===== config.mk =====
export PLATFORM = asap7
export DESIGN_NAME = load_store_unit
export DESIGN_NICKNAME = d
export VERILOG_FILES = /design/src/rtl/lsu_pkg.sv /design/src/rtl/lsu_byte_lane.sv /design/src/rtl/load_store_unit.sv
export SDC_FILE = /design/constraint.sdc
export NUM_CORES = 1
export LEC_CHECK = 0
export ABC_AREA = 0
export BUFFER_PORTS_ARGS = -buffer_cell BUFx2_ASAP7_75t_R
export CAP_MARGIN = 40
export CORE_MARGIN = 0.5
export CORE_UTILIZATION = 45
export CORNER = TC
export CTS_CLUSTER_SIZE = 8
export DETAILED_ROUTE_END_ITERATION = 16
export PLACE_DENSITY = 0.7
export SLEW_MARGIN = 20
export SYNTH_ARGS = -nofsm -noshare
export SYNTH_HDL_FRONTEND = slang
export SYNTH_SLANG_ARGS = --single-unit

===== constraint.sdc =====
# times in ps, capacitances in fF
create_clock -name clk -period 439 [get_ports clk]
set_input_delay 21.95 -clock clk [delete_from_list [all_inputs] [get_ports clk]]
set_output_delay 21.95 -clock clk [all_outputs]
set_load 2 [all_outputs]

===== src/rtl/lsu_pkg.sv =====
// Shared encodings for the load/store unit: access sizes, FSM states and
// small address helpers used by the top and the byte-lane sub-module.
// Purely declarative; no logic of its own.
package lsu_pkg;

    localparam logic [1:0] SIZE_B = 2'b00;
    localparam logic [1:0] SIZE_H = 2'b01;
    localparam logic [1:0] SIZE_W = 2'b10;
    localparam logic [1:0] SIZE_R = 2'b11;

    typedef enum logic [1:0] {
        IDLE   = 2'b00,
        ACCESS = 2'b01,
        WRITE  = 2'b10,
        DONE   = 2'b11
    } lsu_state_t;

    // Byte offset of the addressed lane after aligning down to the access size.
    function automatic logic [1:0] lane_offset(input logic [1:0] size, input logic [1:0] adr_lo);
        case (size)
            SIZE_B:  return adr_lo;
            SIZE_H:  return {adr_lo[1], 1'b0};
            default: return 2'b00;
        endcase
    endfunction

    // Accesses that cannot be served without alignment fix-up (reserved size included).
    function automatic logic is_misaligned(input logic [1:0] size, input logic [1:0] adr_lo);
        return ((size == SIZE_H) && adr_lo[0]) ||
               ((size == SIZE_W) && (adr_lo != 2'b00)) ||
               (size == SIZE_R);
    endfunction

endpackage


===== src/rtl/lsu_byte_lane.sv =====
// Big-endian lane helper: extracts and sign/zero-extends a byte or halfword,
// and merges store data into a word. Combinational, zero latency, no handshake.
// Ports: word (memory word), offset (lane), size, is_unsigned, wdata (right-justified)
//        -> load_data (extended result), store_data (merged word; wdata for word size).
module lsu_byte_lane
    import lsu_pkg::*;
(
    input  logic [31:0] word,
    input  logic [1:0]  offset,
    input  logic [1:0]  size,
    input  logic        is_unsigned,
    input  logic [31:0] wdata,
    output logic [31:0] load_data,
    output logic [31:0] store_data
);

    logic [4:0]  byte_sh;
    logic [4:0]  half_sh;
    logic [7:0]  byte_val;
    logic [15:0] half_val;

    always_comb begin
        // Offset 0 is the most significant byte, so the bit position is 8*(3-offset).
        byte_sh    = {~offset, 3'b000};
        half_sh    = {~offset[1], 4'b0000};
        byte_val   = word[byte_sh +: 8];
        half_val   = word[half_sh +: 16];
        load_data  = word;
        store_data = wdata;
        case (size)
            SIZE_B: begin
                load_data  = is_unsigned ? {24'h0, byte_val} : {{24{byte_val[7]}}, byte_val};
                store_data = word;
                store_data[byte_sh +: 8] = wdata[7:0];
            end
            SIZE_H: begin
                load_data  = is_unsigned ? {16'h0, half_val} : {{16{half_val[15]}}, half_val};
                store_data = word;
                store_data[half_sh +: 16] = wdata[15:0];
            end
            default: ;
        endcase
    end

endmodule


===== src/rtl/load_store_unit.sv =====
// Load/store unit between core and a word-wide big-endian memory (sub-word
// stores are read-modify-write). Latency: load/word store 2, sub-word store 3,
// trapped access 1. Backpressure: req_ready only in IDLE; responses cannot stall.
// Ports: req_* (core request), resp_* (one-cycle completion), mem_adr /
// to_be_written_data / MemWrite / read_data (memory, combinational read).
// Option: LSU_MISALIGN_TRAP_EN turns misaligned/reserved-size accesses into
// 1-cycle error responses; otherwise addresses are aligned down and size 11 is a word.
module load_store_unit #(
    parameter int N = 32
) (
    input  logic         clk,
    input  logic         rst_n,
    input  logic         req_valid,
    output logic         req_ready,
    input  logic         req_write,
    input  logic [1:0]   req_size,
    input  logic         req_unsigned,
    input  logic [N-1:0] req_adr,
    input  logic [N-1:0] req_wdata,
    output logic         resp_valid,
    output logic [N-1:0] resp_rdata,
    output logic         resp_err,
    output logic [N-1:0] mem_adr,
    output logic [N-1:0] to_be_written_data,
    output logic         MemWrite,
    input  logic [N-1:0] read_data
);
    import lsu_pkg::*;

    lsu_state_t   state, state_n;
    logic         accept;
    logic         wr_q, uns_q;
    logic [1:0]   size_q;
    logic [N-1:0] adr_q, wdata_q, data_q;
    logic         sub_store;
    logic         rdata_en;
    logic [1:0]   offset;
    logic [N-1:0] lane_word, load_ext, merged;

`ifdef LSU_MISALIGN_TRAP_EN
    logic err_q;
    logic trap;
    assign trap = is_misaligned(req_size, req_adr[1:0]);
`endif

    // rst_n gating keeps req_ready low for the whole reset window.
    assign req_ready = rst_n && (state == IDLE);
    assign accept    = req_valid && req_ready;
    assign sub_store = (size_q != SIZE_W);
    assign offset    = lane_offset(size_q, adr_q[1:0]);
    // In WRITE the lane merges into the word captured during ACCESS.
    assign lane_word = (state == WRITE) ? data_q : read_data;

    lsu_byte_lane u_lane (
        .word        (lane_word),
        .offset      (offset),
        .size        (size_q),
        .is_unsigned (uns_q),
        .wdata       (wdata_q),
        .load_data   (load_ext),
        .store_data  (merged)
    );

    always_ff @(posedge clk or negedge rst_n) begin
        if (!rst_n) state <= IDLE;
        else        state <= state_n;
    end

    always_comb begin
        state_n            = state;
        mem_adr            = '0;
        MemWrite           = 1'b0;
        to_be_written_data = '0;
        resp_valid         = 1'b0;
        case (state)
            IDLE: begin
                if (accept) begin
`ifdef LSU_MISALIGN_TRAP_EN
                    state_n = trap ? DONE : ACCESS;
`else
                    state_n = ACCESS;
`endif
                end
            end
            ACCESS: begin
                mem_adr = {adr_q[N-1:2], 2'b00};
                if (wr_q && !sub_store) begin
                    MemWrite           = 1'b1;
                    to_be_written_data = wdata_q;
                    state_n            = DONE;
                end else if (wr_q) begin
                    state_n = WRITE;
                end else begin
                    state_n = DONE;
                end
            end
            WRITE: begin
                mem_adr            = {adr_q[N-1:2], 2'b00};
                MemWrite           = 1'b1;
                to_be_written_data = merged;
                state_n            = DONE;
            end
            DONE: begin
                resp_valid = 1'b1;
                state_n    = IDLE;
            end
            default: state_n = IDLE;
        endcase
    end

    // Load data is only returned for real loads; stores and traps read as zero.
`ifdef LSU_MISALIGN_TRAP_EN
    assign rdata_en   = (state == DONE) && !wr_q && !err_q;
    assign resp_err   = (state == DONE) && err_q;
`else
    assign rdata_en   = (state == DONE) && !wr_q;
    assign resp_err   = 1'b0;
`endif
    assign resp_rdata = rdata_en ? data_q : '0;

    always_ff @(posedge clk or negedge rst_n) begin
        if (!rst_n) begin
            wr_q    <= 1'b0;
            uns_q   <= 1'b0;
            size_q  <= SIZE_W;
            adr_q   <= '0;
            wdata_q <= '0;
            data_q  <= '0;
`ifdef LSU_MISALIGN_TRAP_EN
            err_q   <= 1'b0;
`endif
        end else begin
            if (accept) begin
                wr_q    <= req_write;
                uns_q   <= req_unsigned;
                size_q  <= (req_size == SIZE_R) ? SIZE_W : req_size;
                adr_q   <= req_adr;
                wdata_q <= req_wdata;
`ifdef LSU_MISALIGN_TRAP_EN
                err_q   <= trap;
`endif
            end
            // Loads keep the extended result; sub-word stores keep the raw word for merging.
            if (state == ACCESS) data_q <= wr_q ? read_data : load_ext;
        end
    end

endmodule


==> results of run 1 <==
Yosys cell counts, types with 2 or more instances:
master	instances	area [µm²]
NOR2x1	128	11.2
AO21x1	112	9.80
DFFASRHQNx1	102	38.7
OAI22x1	55	8.02
BUFx2	50	3.65
INVx1	35	1.53
OA21x2	34	3.47
NAND2x1	30	2.62
AND3x1	29	2.54
OA211x2	26	3.03
OA22x2	18	2.62
OR2x2	18	1.57
AO221x1	14	2.04
OR3x1	14	1.22
BUFx3	13	1.14
OAI21x1	12	1.40
AND2x2	11	0.962
OA222x2	11	1.92
AOI21x1	8	0.933
AND4x1	6	0.612
AO32x1	5	0.583
AND2x4	2	0.292
BUFx6f	2	0.292
INVx2	2	0.117
area by class of cell:
type	count	share of cell area
Sequential cell	102	0.276
Multi-Input combinational cell	540	0.399
Clock buffer	9	0.00656
Tie cell	105	0.0328
Inverter	37	0.0118
Clock inverter	7	0.0124
Timing Repair Buffer	449	0.238
Tap cell	110	0.0229
tightest hold or removal path, cell delays in order:
cell	delay, ps
BUFx2	20
AOI21x1	16
OAI21x1	10
OA21x2	24
logic make-up after synthesis:
family,after synthesis,share of synthesized area
compound gates,299,0.340
buf+inv,103,0.0674
flops,102,0.381
other cells,2,0.000863
simple gates,241,0.210
power by group:
group          leakage (nW)  total [mW]  switching [mW]  internal [mW]
Sequential             17.5       0.650           0.187          0.463
Clock                  2.38       0.170           0.118         0.0522
Combinational          79.2        1.49           0.774          0.719
Total                  99.1        2.31            1.08           1.23
repair_timing:
| action | in CTS | in global routing |
|---|---|---|
| endpoints found under the setup margin | 15 | 33 |
| hold endpoints to repair | 124 | 5 |
| gates resized for setup | 1 | 4 |
| setup buffers | 0 | 0 |
| hold buffers | 226 | 5 |
| cloned | 0 | 0 |
metrics by stage:
stage	hold slack, ps	util
after floorplan	-4.72	-
after global placement	17.7	0.542
after detailed placement	17.8	0.542
after CTS	-5.88	0.628
after global routing	0.254	0.630
final	1.84	0.630
worst max path at each step:
stage,startpoint,end,slack (ps)
after floorplan,state[1]$_DFFE_PN0P_,mem_adr[10],117
after global placement,state[0]$_DFFE_PN0P_,to_be_written_data[25],73
after detailed placement,state[0]$_DFFE_PN0P_,to_be_written_data[27],66
after CTS,state[0]$_DFFE_PN0P_,mem_adr[8],2
after global routing,size_q[0]$_DFFE_PN0P_,to_be_written_data[27],2
final,state[1]$_DFFE_PN0P_,mem_adr[18],12
sequential cells by signal, indices dropped and copies added (netlist names):
| register | count |
|---|---|
| wdata_q | 32 |
| data_q | 32 |
| adr_q | 32 |
| uns_q | 1 |
| wr_q | 1 |
| state | 2 |
| size_q | 2 |
per-layer routing:
metal,global-route usage,vias up
M6,0,0
M5,0.0376,2
M3,0.285,817
M7,0,-
M4,0.0388,133
M2,0.311,5156
M1,-,3561
==> results_dict.tcl, run 1 <==
set metrics [dict create \
    wl_per_cell_um 2.18 \
    dp_slack_ps 66.3 \
    grt_overflow_total 0 \
    synth-seq-cells 102 \
    netlist_instances 747 \
    placedCellCount 1112 \
    critPathMaxStageDelay_ps 71 \
    syn2layout_area_growth_pct 38.0 \
    critPathMaxFanout 39 \
    grt_setup_unrepaired "no" \
    routed_wl_mm 2.97 \
    slew_headroom 0.283 \
    gp_congestion 0.590 \
    nFillCells 1200 \
    viasPerCell 7.11 \
    path_cells "BUFx3 > NAND2x1 > BUFx4 > AND2x4 > NOR2x1 > BUFx2" \
    maxSlewViolCount 0 \
    synth_ff_type "DFFASRHQNx1" \
    r2r_slack_ps 60 \
    wl_m2_mm 1.01 \
    hold_end "data_q[15]$_DFFE_PN0P_" \
    min_path_cells 4 \
    required_ps 417 \
    status "complete, no violations" \
    setup_tns_ps 0 \
    post-route-period-util 0.972 \
    dr_wl_m4_um 355 \
    syn_area_per_cell_um2 0.136 \
    synthArstFlopShare 1.00 \
    critPathTopFamily "buffers and inverters" \
    cp_num_buf_inv 3 \
    cts_tree "done" \
    layout_common_cells "BUFx2, NOR2x1, AO21x1" \
    fin_cells 1359 \
    drt-initial-drc-count 241 \
    syn_area_um2 101 \
    cts-root-buf "BUFx4" \
    leakage_nw 99.1 \
    reg2reg_from "size_q[1]$_DFFE_PN1P_" \
    crit_path_end_kind "primary output" \
    min_period_ps 427 \
    seqCellArea_um2 38.7 \
    vias 9669 \
    clock.fmax_ghz 2.34 \
    portBuffers 199 \
    cts_buffer_depth 2 \
    insertion_delay_ps 71 \
    first_pass_iters 4 \
    start_util 0.457 \
    fin_skew_ps 6.03 \
    setup_ws_ps 12.3 \
    final_area_um2 140 \
    max-cap-violations 0 \
    fin_nets 1347 \
    multi_input_area_um2 55.9 \
    placed_cell_area_um2 120 \
    grt_usage 0.138 \
    grt_max_degree 99 \
    total_power_mw 2.31 \
    r2r_cells 7 \
    finalHoldViolCount 0 \
    die_h_um 16.0 \
    cp_slowest_cell "DFFASRHQNx1" \
    coreArea_um2 222 \
    ioPinCount 203 \
    drc 0 \
    final_common_cell "BUFx2" \
    rr_endpoint "data_q[23]$_DFFE_PN0P_" \
    clock-sinks 102 \
    pwr_density_cell_nw_per_um2 16500 \
    yosys_warnings 1 \
    ys_seq_area_frac 0.381 \
    fp-row-count 55 \
    cts_max_level 3 \
    hold_start "read_data[15]" \
    grt_pass1_vias 8842 \
    hp-class "input pin to register" \
    path_clk_slew_ps 36 \
    final-setup-viol-count 0 \
    final_layout_size_suffix_gt1_frac 0.474 \
    grt_pass1_wl_mm 4.53 \
    synth.distinct_cells 34 \
    die_w_um 16.0 \
    critPathKind "register to primary output" \
    critPathLaunchType "register" \
    dr_wl_m3_mm 1.50 \
    antennaDiodeCount 0 \
    crit_cells 6 \
    cp.arrival_ps 405 \
    worstMarginPinSlew_ps 229 \
    peakVddDrop_v 0.00520 \
    hpwlAfterDp_mm 2.05 \
    postRouteAntennaNets 0 \
    die_area_um2 256 \
    cts_inserted_buffers 9 \
]
Note: power is estimated with default switching activity, not from simulation.
==> run 2: changes to the inputs <==
Settings changed: CELL_PAD_IN_SITES_DETAIL_PLACEMENT set to 1, CELL_PAD_IN_SITES_GLOBAL_PLACEMENT set to 2, CORE_UTILIZATION 45 to 35, CTS_BUF_LIST set to BUFx4_ASAP7_75t_R BUFx8_ASAP7_75t_R BUFx16f_ASAP7_75t_R, PLACE_DENSITY 0.7 to unset, PLACE_DENSITY_LB_ADDON set to 0.1.
==> results_dict.tcl, run 2 (same netlist as run 1, synthesis figures left out) <==
set metrics [dict create \
    drt-initial-drc-count 162 \
    wl_m2_mm 1.36 \
    fin_skew_ps 7.05 \
    postRouteAntennaNets 0 \
    setup_tns_ps 0 \
    cts-root-buf "BUFx4" \
    final_common_cell "BUFx2" \
    die_area_um2 325 \
    final_layout_size_suffix_gt1_frac 0.477 \
    min_period_ps 426 \
    grt_setup_unrepaired "no" \
    viasPerCell 7.11 \
    fin_util 0.497 \
    cts_tree "done" \
    clock.fmax_ghz 2.35 \
    dr_wl_m3_mm 1.72 \
    final-setup-viol-count 0 \
    grt_max_degree 83 \
    status "finished, violations left" \
    clock-sinks 102 \
    portBuffers 199 \
    antennaDiodeCount 0 \
    rr_endpoint "data_q[15]$_DFFE_PN0P_" \
    worstMarginPinSlew_ps 290 \
    cp.arrival_ps 404 \
    hpwlAfterDp_mm 2.35 \
    path_clk_slew_ps 36 \
    crit_top_cell "BUFx3" \
    die_h_um 18.0 \
    first_pass_iters 4 \
    path_cells "BUFx3 > INVx1 > NAND2x1 > OR4x1 > AO21x1 > BUFx3 > OAI22x1 > BUFx2" \
    fin_nets 1355 \
    critPathLaunchType "register" \
    leakage_nw 99.8 \
    drc 0 \
    cts_max_level 3 \
    peakVddDrop_v 0.00448 \
    cp_slowest_cell "DFFASRHQNx1" \
    final_area_um2 141 \
    fp-row-count 62 \
    insertion_delay_ps 74 \
    critPathKind "register to primary output" \
    gp_congestion 0.582 \
    fin_hold_ws_ps -9.38 \
    nFillCells 2067 \
    coreArea_um2 284 \
    maxSlewViolCount 0 \
    finalHoldViolCount 3 \
    pwr_density_cell_nw_per_um2 16600 \
    syn2layout_area_growth_pct 39.1 \
    ioPinCount 203 \
    vias 9821 \
    grt_pass1_wl_mm 5.11 \
    critPathMaxFanout 14 \
    placed_cell_area_um2 121 \
    layout_common_cells "BUFx2, NOR2x1, AO21x1" \
    r2r_slack_ps 83 \
    crit_path_end_kind "primary output" \
    r2r_cells 7 \
    grt_usage 0.129 \
    routed_wl_mm 3.47 \
    required_ps 417 \
    cts_buffer_depth 2 \
    reg2reg_from "state[0]$_DFFE_PN0P_" \
    grt_overflow_total 0 \
    top_regs "adr_q (32), data_q (32), wdata_q (32)" \
    grt_pass1_vias 9136 \
    violations "negative hold slack" \
    cts_inserted_buffers 9 \
    die_w_um 18.0 \
    max-cap-violations 0 \
    wl_per_cell_um 2.51 \
    total_power_mw 2.34 \
    post-route-period-util 0.970 \
    hp-class "input pin to asynchronous set/reset pin" \
    start_util 0.357 \
    slew_headroom 0.0948 \
    critPathMaxStageDelay_ps 68 \
    dr_wl_m4_um 294 \
]
## run 2: cell types whose count changed in the layout (fill, tap and decap cells not counted), sizes merged
| cell | previous run | this run |
|---|---|---|
| BUF | 458 | 467 |
| INV | 40 | 39 |
## run 2: worst max-delay path: cells and delay by family (launching register included)
family | cells | cell delay [ps]
compound gates | 2 | 61
buf+inv | 4 | 121
simple gates | 2 | 75
flops | 1 | 68
## run 2: area by class of cell
type                    instances  area (µm²)  area share
clock buffers                  10        1.02     0.00724
clock inverters                 6        1.55      0.0110
inverters                      37        1.65      0.0117
multi-input cells             540        56.0       0.397
flip-flops and latches        102        38.7       0.274
well taps                     124        3.62      0.0256
tie cells                     105        4.59      0.0326
repair buffers                457        34.0       0.241
## run 2: how the worst max path moves through the flow
stage	from	to	slack, ps	depth (start not counted)
after CTS	state[1]$_DFFE_PN0P_	mem_adr[10]	4	6
after global routing	state[0]$_DFFE_PN0P_	to_be_written_data[18]	0.6	8
after global placement	size_q[1]$_DFFE_PN1P_	to_be_written_data[29]	79	7
final	state[0]$_DFFE_PN0P_	to_be_written_data[29]	13	8
after detailed placement	size_q[1]$_DFFE_PN1P_	to_be_written_data[29]	78	7
after floorplan	state[1]$_DFFE_PN0P_	mem_adr[10]	117	8
## run 2: through the flow
stage                     std cells  worst slack, ps  hold slack, ps
after CTS                      1371             3.75          0.0467
after global routing           1381            0.616           0.625
final                          1381             13.2           -9.38
after floorplan                 850              117           -4.72
after detailed placement       1129             77.6            31.8
after global placement         1129             79.2            31.2
## run 2: repair_timing
action	CTS	global route
setup buffers	1	0
endpoints found under the setup margin	7	55
hold endpoints to repair	111	10
gates resized for setup	0	5
hold buffers	225	10
gates cloned	0	0
## run 2: routing by layer
layer | vias up | track usage | share of wire
M6 | 2 | 0 | 0
M2 | 5531 | 0.299 | 0.39
M1 | 3577 | - | -
M5 | 2 | 0.0243 | 0.027
M7 | - | 0.00157 | 0.0012
M4 | 117 | 0.0403 | 0.085
M3 | 592 | 0.262 | 0.49
## run 2: power breakdown
group          leakage [nW]  internal [mW]  switching (mW)
Sequential             17.5          0.463           0.192
Clock                  2.15         0.0528           0.115
Combinational          80.1          0.723           0.792
Total                  99.8           1.24            1.10
==> run 3: changes to the inputs <==
Settings changed: HOLD_SLACK_MARGIN set to 5.0, SLEW_MARGIN 20 to 25.
==> results_dict.tcl, run 3 (same netlist as run 1, synthesis figures left out) <==
set metrics [dict create \
    status "complete, no violations" \
    grt_usage 0.129 \
    rr_endpoint "data_q[15]$_DFFE_PN0P_" \
    fin_hold_ws_ps 1.06 \
    cts_buffer_depth 2 \
    final_common_cell "BUFx2" \
    grt_pass1_vias 9181 \
    reg2reg_from "state[0]$_DFFE_PN0P_" \
    die_w_um 18.0 \
    cts_tree "done" \
    die_h_um 18.0 \
    routed_wl_mm 3.48 \
    fin_skew_ps 7.16 \
    vias 9830 \
    critPathLaunchType "register" \
    maxSlewViolCount 0 \
    slew_headroom 0.369 \
    syn2layout_area_growth_pct 40.2 \
    critPathMaxFanout 14 \
    ioPinCount 203 \
    post-route-period-util 0.964 \
    required_ps 417 \
    pwr_density_cell_nw_per_um2 16500 \
    crit_path_end_kind "primary output" \
    cp.arrival_ps 401 \
    portBuffers 199 \
    worstMarginPinSlew_ps 202 \
    path_clk_slew_ps 36 \
    cts_inserted_buffers 9 \
    finalHoldViolCount 0 \
    clock.fmax_ghz 2.36 \
    max-cap-violations 0 \
    fp-row-count 62 \
    drt-initial-drc-count 164 \
    critPathKind "register to primary output" \
    die_area_um2 325 \
    gp_congestion 0.582 \
    min_period_ps 423 \
    r2r_slack_ps 83 \
    grt_overflow_total 0 \
    fin_nets 1370 \
    wl_per_cell_um 2.49 \
    cts-root-buf "BUFx4" \
    start_util 0.357 \
    hpwlAfterDp_mm 2.35 \
    hp-class "input pin to asynchronous set/reset pin" \
    placed_cell_area_um2 121 \
    grt_setup_unrepaired "no" \
    grt_pass1_wl_mm 5.11 \
    clock-sinks 102 \
    layout_common_cells "BUFx2, NOR2x1, AO21x1" \
    viasPerCell 7.04 \
    crit_start "state[0]$_DFFE_PN0P_" \
    r2r_cells 7 \
    insertion_delay_ps 74 \
    first_pass_iters 4 \
    cts_max_level 3 \
    nFillCells 2084 \
    crit_end "to_be_written_data[18]" \
    top_regs "adr_q (32), data_q (32), wdata_q (32)" \
    coreArea_um2 284 \
    grt_max_degree 83 \
    antennaDiodeCount 0 \
    leakage_nw 101 \
    setup_tns_ps 0 \
    final_area_um2 142 \
    drc 0 \
    final-setup-viol-count 0 \
    postRouteAntennaNets 0 \
    setup_ws_ps 15.8 \
    peakVddDrop_v 0.00444 \
    final_layout_size_suffix_gt1_frac 0.483 \
    dp_slack_ps 77.6 \
]
## run 3: repair_timing
item                                    4_1_cts  5_1_grt
setup buffers                                 1        0
hold buffers                                231       19
hold endpoints to repair                    116       17
gates resized for setup                       0        7
endpoints found under the setup margin        7       55
## run 3: area by class of cell
| type | instances | area [µm²] | area share |
|---|---|---|---|
| well taps | 124 | 3.62 | 0.0254 |
| multi-input cells | 540 | 56.0 | 0.394 |
| tie cells | 105 | 4.59 | 0.0323 |
| repair buffers | 472 | 35.1 | 0.247 |
| inverters | 37 | 1.65 | 0.0116 |
| clock inverters | 6 | 1.55 | 0.0109 |
| flip-flops and latches | 102 | 38.7 | 0.272 |
| clock buffers | 10 | 1.02 | 0.00718 |
## run 3: worst max-delay path, stage by stage, from the launching register on
cell and delay, ps:
DFFASRHQNx1 68, BUFx3 35, INVx1 20, NAND2x1 15
OR4x1 59, AO21x1 37, BUFx3 41, OAI22x1 22
BUFx2 28
## run 3: how the worst min path moves through the flow
stage,startpoint,to,cells after the start
floorplan,rst_n,size_q[1]$_DFFE_PN1P_,0
global placement,rst_n,data_q[24]$_DFFE_PN0P_,1
detailed placement,rst_n,data_q[24]$_DFFE_PN0P_,1
CTS,read_data[31],data_q[31]$_DFFE_PN0P_,4
global route,read_data[14],data_q[14]$_DFFE_PN0P_,3
finish,rst_n,data_q[31]$_DFFE_PN0P_,4
## run 3: power breakdown
group          switching (mW)  internal, mW
clock                   0.115        0.0528
sequential              0.192         0.463
combinational           0.793         0.734
total                    1.10          1.25
## run 3: routing by layer
metal / global-route usage / up-vias / wire (µm)
M3: 0.265 / 625 / 1730
M4: 0.0432 / 127 / 319
M7: 0.00366 / - / 11
M2: 0.294 / 5463 / 1330
M1: - / 3607 / -
M6: 0 / 4 / 1
M5: 0.0224 / 4 / 88
## run 3: per-stage QoR
step	utilization	instances	power (mW)
2_1_floorplan	-	850	1.75
3_3_place_gp	0.427	1129	2.04
3_5_place_dp	0.427	1129	2.04
4_1_cts	0.495	1377	2.33
5_1_grt	0.501	1396	2.43
6_report	0.501	1396	2.35
